===== config.mk =====
export PLATFORM = ihp-sg13g2
export DESIGN_NAME = mem_access_stage
export DESIGN_NICKNAME = d
export VERILOG_FILES = /design/src/rtl/fullsend_pkg.sv /design/src/rtl/mem_access_stage_load_align.sv /design/src/rtl/mem_access_stage.sv
export SDC_FILE = /design/constraint.sdc
export NUM_CORES = 1
export LEC_CHECK = 0
export BUFFER_PORTS_ARGS = -buffer_cell sg13g2_buf_2
export CAP_MARGIN = 20
export CORE_UTILIZATION = 50
export CTS_CLUSTER_SIZE = 6
export DETAILED_ROUTE_END_ITERATION = 7
export GPL_ROUTABILITY_DRIVEN = 0
export HOLD_SLACK_MARGIN = 0.15
export PLACE_DENSITY = 0.83
export SYNTH_ARGS = -nofsm -noshare
export SYNTH_HDL_FRONTEND = slang
export SYNTH_SLANG_ARGS = --single-unit

===== constraint.sdc =====
create_clock -name clk -period 1 [get_ports clk]
set_input_delay 0.2 -clock clk [delete_from_list [all_inputs] [get_ports clk]]
set_output_delay 0.2 -clock clk [all_outputs]
set_load 0.05 [all_outputs]

===== src/rtl/fullsend_pkg.sv =====
// Purpose: shared decode constants, MEM-stage FSM state type, store lane helpers.
// Latency: n/a (package only).
// Backpressure: n/a.
package fullsend_pkg;

  localparam logic [6:0] OP_LOAD  = 7'b0000011;
  localparam logic [6:0] OP_STORE = 7'b0100011;

  localparam logic [2:0] F3_B  = 3'b000;
  localparam logic [2:0] F3_H  = 3'b001;
  localparam logic [2:0] F3_W  = 3'b010;
  localparam logic [2:0] F3_BU = 3'b100;
  localparam logic [2:0] F3_HU = 3'b101;

  typedef enum logic {
    IDLE = 1'b0,
    BUSY = 1'b1
  } mem_state_t;

  // Byte enables for a store; funct3[1:0] selects byte/half/word.
  function automatic logic [3:0] store_be(input logic [2:0] funct3, input logic [1:0] a);
    case (funct3[1:0])
      2'b00:   store_be = 4'b0001 << a;
      2'b01:   store_be = 4'b0011 << {a[1], 1'b0};
      default: store_be = 4'hF;
    endcase
  endfunction

  // Store data replicated across every lane so the byte enables alone pick the target.
  function automatic logic [31:0] store_wdata(input logic [2:0] funct3, input logic [31:0] b);
    case (funct3[1:0])
      2'b00:   store_wdata = {4{b[7:0]}};
      2'b01:   store_wdata = {2{b[15:0]}};
      default: store_wdata = b;
    endcase
  endfunction

endpackage


===== src/rtl/mem_access_stage_load_align.sv =====
// Purpose: extract and extend load data from a 32-bit read word.
// Latency: combinational.
// Backpressure: none.
// Ports: rdata (raw memory word), funct3 (load width/sign), addr_lo (byte offset), lmd (result).
module load_align
  import fullsend_pkg::*;
(
  input  logic [31:0] rdata,
  input  logic [2:0]  funct3,
  input  logic [1:0]  addr_lo,
  output logic [31:0] lmd
);

  logic [7:0]  sel_byte;
  logic [15:0] sel_half;

  always_comb begin
    sel_byte = rdata[8*addr_lo +: 8];
    sel_half = addr_lo[1] ? rdata[31:16] : rdata[15:0];
    case (funct3)
      F3_B:    lmd = {{24{sel_byte[7]}}, sel_byte};
      F3_BU:   lmd = {24'd0, sel_byte};
      F3_H:    lmd = {{16{sel_half[15]}}, sel_half};
      F3_HU:   lmd = {16'd0, sel_half};
      default: lmd = rdata;
    endcase
  end

endmodule


===== src/rtl/mem_access_stage.sv =====
// Purpose: MEM pipeline stage; issues data-memory load/store, registers the MEM/WB bundle.
// Latency: 1 cycle for pass-through; >=2 cycles for memory ops (issue + ack), timeout after ACK_MAX.
// Backpressure: stall_o holds upstream while a memory transaction is being issued or awaited.
// Ports: EX/MEM bundle in (ex_mem_*), req/ack data-memory port (dmem_*), MEM/WB bundle out
//        (mem_wb_*), fwd_mem_data bypass for execute, mem_fault timeout/misalign pulse.
// Config: define MEM_MISALIGN_TRAP_EN to fault misaligned half/word accesses instead of truncating.
module mem_access_stage
  import fullsend_pkg::*;
#(
  parameter int XLEN    = 32,
  parameter int ACK_MAX = 15
) (
  input  logic            clk,
  input  logic            reset,
  input  logic            ex_mem_valid,
  input  logic [XLEN-1:0] ex_mem_ir,
  input  logic [XLEN-1:0] ex_mem_alu,
  input  logic [XLEN-1:0] ex_mem_b,
  output logic            dmem_req,
  output logic            dmem_we,
  output logic [XLEN-1:0] dmem_addr,
  output logic [3:0]      dmem_be,
  output logic [XLEN-1:0] dmem_wdata,
  input  logic [XLEN-1:0] dmem_rdata,
  input  logic            dmem_ack,
  output logic            stall_o,
  output logic            mem_wb_valid,
  output logic [XLEN-1:0] mem_wb_ir,
  output logic [XLEN-1:0] mem_wb_alu,
  output logic [XLEN-1:0] mem_wb_lmd,
  output logic [XLEN-1:0] fwd_mem_data,
  output logic            mem_fault
);

  localparam int CW = $clog2(ACK_MAX + 1);
  localparam logic [CW-1:0] CNT_LAST = CW'(ACK_MAX - 1);

  mem_state_t      state;
  logic [CW-1:0]   wait_cnt;
  logic [XLEN-1:0] op_ir;
  logic [XLEN-1:0] op_alu;

  logic [6:0]      opcode;
  logic [2:0]      funct3;
  logic            is_load;
  logic            is_store;
  logic            is_mem;
  logic            misalign;
  logic            issue;
  logic            ack_done;
  logic            timeout;
  logic [XLEN-1:0] lmd_aligned;

  assign opcode   = ex_mem_ir[6:0];
  assign funct3   = ex_mem_ir[14:12];
  assign is_load  = (opcode == OP_LOAD);
  assign is_store = (opcode == OP_STORE);
  assign is_mem   = is_load | is_store;

`ifdef MEM_MISALIGN_TRAP_EN
  assign misalign = ((funct3[1:0] == 2'b01) && ex_mem_alu[0]) ||
                    ((funct3[1:0] == 2'b10) && (ex_mem_alu[1:0] != 2'b00));
`else
  assign misalign = 1'b0;
`endif

  assign issue    = (state == IDLE) && ex_mem_valid && is_mem && !misalign;
  assign ack_done = (state == BUSY) && dmem_ack;
  assign timeout  = (state == BUSY) && !dmem_ack && (wait_cnt == CNT_LAST);

  // The abandoning cycle also releases the stall: the faulting instruction is
  // retired with it, otherwise upstream would present it again and re-issue.
  assign stall_o = !reset && (issue || ((state == BUSY) && !dmem_ack && !timeout));

  // Alignment uses the latched IR/address so it does not depend on upstream holding.
  load_align u_load_align (
    .rdata   (dmem_rdata),
    .funct3  (op_ir[14:12]),
    .addr_lo (op_alu[1:0]),
    .lmd     (lmd_aligned)
  );

  assign fwd_mem_data = (ack_done && !dmem_we) ? lmd_aligned : ex_mem_alu;

  always_ff @(posedge clk) begin
    if (reset) begin
      state        <= IDLE;
      wait_cnt     <= '0;
      op_ir        <= '0;
      op_alu       <= '0;
      dmem_req     <= 1'b0;
      dmem_we      <= 1'b0;
      dmem_addr    <= '0;
      dmem_be      <= 4'h0;
      dmem_wdata   <= '0;
      mem_wb_valid <= 1'b0;
      mem_wb_ir    <= '0;
      mem_wb_alu   <= '0;
      mem_wb_lmd   <= '0;
      mem_fault    <= 1'b0;
    end else begin
      mem_fault <= 1'b0;
      case (state)
        IDLE: begin
          wait_cnt <= '0;
          if (!ex_mem_valid) begin
            mem_wb_valid <= 1'b0;
          end else if (is_mem && misalign) begin
            mem_wb_valid <= 1'b0;
            mem_fault    <= 1'b1;
          end else if (is_mem) begin
            mem_wb_valid <= 1'b0;
            dmem_req     <= 1'b1;
            dmem_we      <= is_store;
            dmem_addr    <= {ex_mem_alu[XLEN-1:2], 2'b00};
            dmem_be      <= is_store ? store_be(funct3, ex_mem_alu[1:0]) : 4'hF;
            dmem_wdata   <= is_store ? store_wdata(funct3, ex_mem_b) : '0;
            op_ir        <= ex_mem_ir;
            op_alu       <= ex_mem_alu;
            state        <= BUSY;
          end else begin
            mem_wb_valid <= 1'b1;
            mem_wb_ir    <= ex_mem_ir;
            mem_wb_alu   <= ex_mem_alu;
            mem_wb_lmd   <= '0;
          end
        end
        BUSY: begin
          if (dmem_ack) begin
            dmem_req     <= 1'b0;
            mem_wb_valid <= 1'b1;
            mem_wb_ir    <= op_ir;
            mem_wb_alu   <= op_alu;
            mem_wb_lmd   <= lmd_aligned;
            state        <= IDLE;
          end else if (timeout) begin
            dmem_req     <= 1'b0;
            mem_fault    <= 1'b1;
            mem_wb_valid <= 1'b0;
            state        <= IDLE;
          end else begin
            wait_cnt     <= wait_cnt + CW'(1);
            mem_wb_valid <= 1'b0;
          end
        end
        default: state <= IDLE;
      endcase
    end
  end

endmodule


==> flow_metrics.tcl, run 1 <==
set metrics [dict create \
    gr-usage-all-layers_pct 14.8 \
    synth_top_area_cell "dfrbpq_1" \
    cts_tree "built" \
    grt_max_degree 9 \
    combPwrFrac_pct 11.5 \
    grt_pass1_wl_um 104000 \
    pwr-share-clk_pct 40.3 \
    std_cell_rows 55 \
    slew_headroom_pct 88.4 \
    worst_slew_pin_slew_ns 0.291 \
    portBuffers 330 \
    wl_per_cell_um 34.0 \
    syn_area_per_cell_um2 16.5 \
    critPathRequiredTime_ns 0.80 \
    wl_metal3_um 30700 \
    clk_latency_ns 0.32 \
    drt-metal2-wl_um 38600 \
    die_area_mm2 0.0609 \
    cts_buffers 44 \
    switchingPower_w 0.00465 \
    slew_violations 0 \
    rsz0062_at_grt "yes" \
    p_per_area_mw_per_mm2 665 \
    hpwl_um 51700 \
    post-route-drc-count 0 \
    hold_path.class "in -> reg" \
    total_power_w 0.0237 \
    final_hold_viol_count 0 \
    p_int_w 0.0191 \
    outcome "finished, violations left" \
    die_h_um 247 \
    ir_drop_v 0.0173 \
    max_freq_mhz 603 \
    yosysWarnings 1 \
    worstSetupStartpointType "flop" \
    clockBufferDepth 3 \
    final_antenna_net_count 0 \
    path_max_fanout 8 \
    taps 0 \
    path_class "reg -> out" \
    synth_common_cells "dfrbpq_1, nand2_1, a221oi_1" \
    fin_hold_ws_ns 0.173 \
    antenna_found_initial 0 \
    initial_core_util_pct 51.0 \
    r2r_end "mem_wb_lmd[4]$_SDFFE_PP0P_" \
    violations "negative setup slack" \
    topRoutingLayerUsed "Metal5" \
    wirelength_um 77700 \
    ys_seq_area_share_pct 44.8 \
    core_mm2 0.0439 \
    synth_top_area_share_pct 44.8 \
    cts-root-buf "buf_8" \
    synth-seq-cells 205 \
    synthMostInstantiatedCell "dfrbpq_1" \
    cts_sinks 205 \
    clkSlewWorstSetupHoldPaths_ns 0.03 \
    wl_metal4_um 8340 \
    die_w_um 247 \
    clock_skew_ns 0.0169 \
    pin_count 333 \
    via_per_inst 6.46 \
    setup_viol 232 \
    post-route-min-period_ns 1.66 \
    nets 2402 \
    drive_above_1_share_pct 39.8 \
    areaGrowthSynthToFinish_pct 59.1 \
    synthCells 1358 \
    final_core_utilization_pct 81.2 \
    finalCritPeriodShare_pct 166 \
    reg2reg_from "state$_SDFF_PP0_" \
    reg2regPathDepth 11 \
    fanout_violations 0 \
    placed_area_mm2 0.0287 \
    yosysUniqueCellTypes 39 \
    vias 14800 \
    cp.arrival_ns 1.46 \
    crit_start "op_alu[1]$_SDFFE_PP0P_" \
    htreeDepth 3 \
    synth_ff_type "dfrbpq_1" \
    p_leak_nw 936 \
    drt_iter0_drc 1581 \
    n_antenna_cell 0 \
    maxCapViolations 0 \
    setup_slack_ns -0.658 \
    synth_area_leaders "dfrbpq_1, a221oi_1, nand2_1" \
    setup_tns_ns -91.87 \
    synth.cell_area_mm2 0.0224 \
    end_kind "output port" \
    grt_pass1_vias 13400 \
    stdcell_area_mm2 0.0357 \
    pwr-share-seq_pct 48.1 \
    first_pass_iters 5 \
    sw_frac_of_total_pct 19.6 \
    critPathCapture "fwd_mem_data[15]" \
    overflow 0 \
    r2r_slack_ns -0.47 \
]
## state kept, by name, summed over array words and instances (netlist names)
name          flops
mem_wb_valid      1
state             1
mem_fault         1
mem_wb_ir        32
dmem_be           4
dmem_we           1
op_ir            32
dmem_wdata       32
op_alu           32
dmem_req          1
mem_wb_lmd       32
mem_wb_alu       32
wait_cnt          4
## cell usage in the layout (no fill, tap or decap), types with 11 or more instances in the layout
master / count
nor2_1: 35
nor3_1: 84
nand3_1: 55
a21oi_2: 89
buf_8: 111
mux2_1: 34
buf_4: 49
tiehi: 205
nor2b_1: 61
buf_2: 376
buf_16: 83
inv_1: 40
nand2_1: 72
a221oi_1: 151
nand2b_1: 11
o21ai_1: 25
a21oi_1: 52
dfrbpq_1: 199
nor3_2: 54
buf_1: 225
nand2_2: 110
and2_1: 16
dlygate4sd3_1: 66
## worst min-delay path by stage
stage | start | end | slack, ns | cells after the start
after floorplan | op_ir[2]$_SDFFE_PP0P_ | op_ir[2]$_SDFFE_PP0P_ | 0.26 | 1
after global placement | op_ir[4]$_SDFFE_PP0P_ | op_ir[4]$_SDFFE_PP0P_ | 0.26 | 1
after detailed placement | op_ir[6]$_SDFFE_PP0P_ | op_ir[6]$_SDFFE_PP0P_ | 0.27 | 1
after CTS | ex_mem_alu[7] | mem_wb_alu[7]$_SDFFE_PP0P_ | 0.15 | 4
after global routing | reset | mem_wb_alu[0]$_SDFFE_PP0P_ | 0.15 | 3
final | reset | mem_wb_alu[0]$_SDFFE_PP0P_ | 0.17 | 3
## kinds of logic (layout without fill, tap and decap cells)
| family | count (synthesis) | after routing | synth area share (%) |
|---|---|---|---|
| xor gates and xnor gates | 3 | 3 | 0.194 |
| other | 2 | 207 | 0.0648 |
| and+or+nand+nor | 547 | 547 | 22.6 |
| buffers and inverters | 233 | 952 | 11.9 |
| muxes | 42 | 42 | 3.41 |
| AOI/OAI and AO/OA | 326 | 326 | 17.1 |
| DFF | 205 | 205 | 44.8 |
## per-layer routing
metal / track usage, % / vias to the layer above
Metal1: - / 6661
Metal2: 38.4 / 6923
Metal3: 21.5 / 1149
Metal4: 1.56 / 20
Metal5: 0 / -
## what timing repair did
action,4_1_cts,5_1_grt
pin swaps,60,165
gates resized for setup,157,319
setup buffers,53,43
hold endpoints to repair,70,1
setup endpoints to repair,233,239
hold buffers,65,1
## layout make-up
cell class	instances	area, um^2
clock inverter	2	16.3
inverter	40	220
tie	207	1500
fill	1417	8250
timing repair buffer	854	11100
clock buffer	56	2080
sequential	205	10100
multi-input combinational	918	10700
## critical path, cell delays in order, from the launching register on
cell	delay, ns
dfrbpq_2	0.19
mux2_1	0.15
mux2_2	0.13
buf_1	0.08
buf_1	0.07
nand4_1	0.11
buf_4	0.13
o21ai_1	0.09
buf_4	0.19
## power groups by stage
stage          clock, W  combinational [W]  sequential, W
2_1_floorplan         0           0.000983         0.0118
3_3_place_gp          0            0.00207         0.0115
3_5_place_dp          0            0.00211         0.0115
4_1_cts         0.00954            0.00242         0.0114
5_1_grt         0.00991            0.00287         0.0114
6_report        0.00957            0.00274         0.0114
## stage by stage
step	worst slack, ns	instances
detailed placement	-0.471	2086
global placement	-0.347	2083
CTS	-0.647	2253
global route	-0.753	2282
finish	-0.658	2282
floorplan	-0.461	1563
Note: power is estimated with default switching activity, not from simulation.
==> run 2, diff against run 1 <==
Settings changed: ABC_AREA from default to 1, CORE_UTILIZATION 50 to 48, PLACE_DENSITY 0.83 to 0.82.
==> flow_metrics.tcl, run 2 <==
set metrics [dict create \
    post-route-min-period_ns 1.68 \
    synth.cell_area_mm2 0.0193 \
    pwr-share-clk_pct 40.3 \
    cp.arrival_ns 1.48 \
    fanout_violations 0 \
    die_area_mm2 0.0556 \
    worst_slew_pin_slew_ns 0.238 \
    htreeDepth 3 \
    placed_area_mm2 0.0259 \
    portBuffers 330 \
    synth_ff_type "dfrbpq_1" \
    multi_input_area_mm2 0.00815 \
    dp_cells 1965 \
    end_kind "output port" \
    initial_core_util_pct 49.1 \
    pin_count 333 \
    critPathRequiredTime_ns 0.80 \
    die_h_um 236 \
    min_delay_path_depth 3 \
    hold_path_end "op_alu[31]$_SDFFE_PP0P_" \
    cts_tree "built" \
    setup_viol 231 \
    synth_top_area_cell "dfrbpq_1" \
    yosysWarnings 1 \
    final_cells 2155 \
    synth_common_cells "a21oi_1, dfrbpq_1, nand2_1" \
    violations "negative setup slack" \
    via_per_inst 6.28 \
    die_w_um 236 \
    synthCells 1278 \
    antenna_found_initial 0 \
    pwr-share-seq_pct 48.2 \
    gr-usage-all-layers_pct 14.9 \
    maxCapViolations 0 \
    r2r_slack_ns -0.35 \
    synthMostInstantiatedCell "a21oi_1" \
    path_class "reg -> out" \
    cts-root-buf "buf_8" \
    wirelength_um 74600 \
    vias 13500 \
    outcome "finished, violations left" \
    cpPeakStageDelay_ns 0.21 \
    grt_pass1_vias 12200 \
    grt_pass1_wl_um 94200 \
    slew_violations 0 \
    hpwl_um 44500 \
    total_power_w 0.0237 \
    synth_top_area_share_pct 51.9 \
    ir_drop_v 0.0355 \
    grt_max_degree 9 \
    clk_latency_ns 0.31 \
    taps 0 \
    wl_per_cell_um 34.6 \
    post-route-drc-count 0 \
    finalCritPeriodShare_pct 168 \
    first_pass_iters 5 \
    synth_area_leaders "dfrbpq_1, a21oi_1, o21ai_1" \
    fillers 1171 \
    ys_seq_area_share_pct 51.9 \
    cts_sinks 205 \
    clock_skew_ns 0.00857 \
    nets 2280 \
    drive_above_1_share_pct 38.2 \
    setup_tns_ns -64.03 \
    reg2regPathDepth 11 \
    stdcell_area_mm2 0.0329 \
    final_common_cell "buf_2" \
    worstSetupStartpointType "flop" \
    overflow 0 \
    hold_path.class "in -> reg" \
    mostFrequentLayoutCells "buf_2, tiehi, dfrbpq_1" \
    clkSlewWorstSetupHoldPaths_ns 0.03 \
    r2r_end "mem_wb_alu[22]$_SDFFE_PP0P_" \
    setup_slack_ns -0.680 \
    final_hold_viol_count 0 \
    areaGrowthSynthToFinish_pct 70.2 \
    n_antenna_cell 0 \
    clockBufferDepth 3 \
    sw_frac_of_total_pct 20.0 \
    max_freq_mhz 595 \
    min_from "ex_mem_alu[31]" \
    p_per_area_mw_per_mm2 721 \
    core_mm2 0.0393 \
    slew_headroom_pct 90.5 \
    p_leak_nw 819 \
    syn_area_per_cell_um2 15.1 \
    std_cell_rows 52 \
    yosysUniqueCellTypes 29 \
    regArea_mm2 0.0101 \
    combPwrFrac_pct 11.5 \
    critPathSlowestCell "dfrbpq_2" \
    rsz0062_at_grt "yes" \
    drt_iter0_drc 1586 \
    path_max_fanout 8 \
    final_antenna_net_count 0 \
    synth-seq-cells 205 \
    cts_buffers 44 \
    switchingPower_w 0.00474 \
    reg2reg_from "state$_SDFF_PP0_" \
    p_int_w 0.0190 \
    crit_chain "inv_4, nand2_2, nand3_1, nand4_1, buf_4, buf_8, nand3_1, nand2_1, o21ai_1, buf_4" \
]
[run 2: cell types whose count changed in the layout (fill, tap and decap cells not counted), sizes merged, moves of 38 or more]
| cell | previous run | this run |
|---|---|---|
| o21ai | 25 | 166 |
| nand2 | 182 | 230 |
| nor3 | 138 | 6 |
| a221oi | 151 | 2 |
| a21oi | 141 | 265 |
| nor2 | 44 | 82 |
| inv | 42 | 89 |
| nor2b | 68 | 17 |
| buf | 844 | 748 |
[run 2: critical path: cells and delay by family, from the launching register on]
kind | cells | cell delay [ns]
buffers and inverters | 4 | 0.42
AOI/OAI and AO/OA | 1 | 0.08
and+or+nand+nor | 5 | 0.48
DFF | 1 | 0.21
[run 2: per-stage QoR]
| step | setup slack (ns) | utilization, % | hold slack [ns] |
|---|---|---|---|
| 2_1_floorplan | -0.217 | - | 0.261 |
| 3_3_place_gp | -0.336 | 65.7 | 0.276 |
| 3_5_place_dp | -0.449 | 65.8 | 0.278 |
| 4_1_cts | -0.571 | 77.1 | 0.152 |
| 5_1_grt | -0.770 | 83.6 | 0.149 |
| 6_report | -0.680 | 83.6 | 0.166 |
[run 2: how the worst max path moves through the flow]
stage | end | slack (ns) | cells past startpoint | startpoint
CTS | fwd_mem_data[3] | -0.57 | 9 | op_alu[1]$_SDFFE_PP0P_
floorplan | fwd_mem_data[21] | -0.22 | 9 | op_ir[12]$_SDFFE_PP0P_
global placement | fwd_mem_data[1] | -0.34 | 8 | op_ir[13]$_SDFFE_PP0P_
finish | fwd_mem_data[11] | -0.68 | 10 | op_alu[0]$_SDFFE_PP0P_
detailed placement | op_alu[6]$_SDFFE_PP0P_ | -0.45 | 12 | ex_mem_ir[4]
global route | fwd_mem_data[11] | -0.77 | 10 | op_alu[0]$_SDFFE_PP0P_
[run 2: area by class of cell]
type / count / area share (%)
Clock inverter: 2 / 0.0496
Timing Repair Buffer: 754 / 32.1
Inverter: 87 / 1.72
Multi-Input combinational cell: 849 / 24.8
Clock buffer: 51 / 6.20
Sequential cell: 205 / 30.6
Tie cell: 207 / 4.57
[run 2: what timing repair did]
| action | in CTS | in global routing |
|---|---|---|
| hold buffers | 57 | 0 |
| endpoints found under the hold margin | 65 | 0 |
| setup buffers | 66 | 74 |
| pin swaps | 47 | 76 |
| resized for setup | 187 | 249 |
| setup endpoints to repair | 221 | 230 |
[run 2: logic make-up after synthesis]
group	after synthesis	share of synthesized area, %
multiplexers	7	0.657
other	2	0.0751
AND/OR/NAND/NOR	400	16.6
AO/OA/AOI/OAI	442	21.7
buffers and inverters	222	8.97
flip-flops	205	51.9
[run 2: per-layer routing]
| metal | vias to the layer above | global-route usage [%] | wire length (um) |
|---|---|---|---|
| Metal2 | 6463 | 39.9 | 37800 |
| Metal3 | 1112 | 20.2 | 28300 |
| Metal4 | 18 | 1.68 | 8440 |
| Metal1 | 5948 | - | - |
| Metal5 | - | 0 | 165 |
[run 2: power by group through the flow]
stage | Combinational [W] | Clock (W) | Sequential (W)
floorplan | 0.000793 | 0 | 0.0118
global placement | 0.00186 | 0 | 0.0115
detailed placement | 0.00190 | 0 | 0.0115
CTS | 0.00222 | 0.00938 | 0.0114
global route | 0.00284 | 0.00984 | 0.0115
finish | 0.00272 | 0.00956 | 0.0114
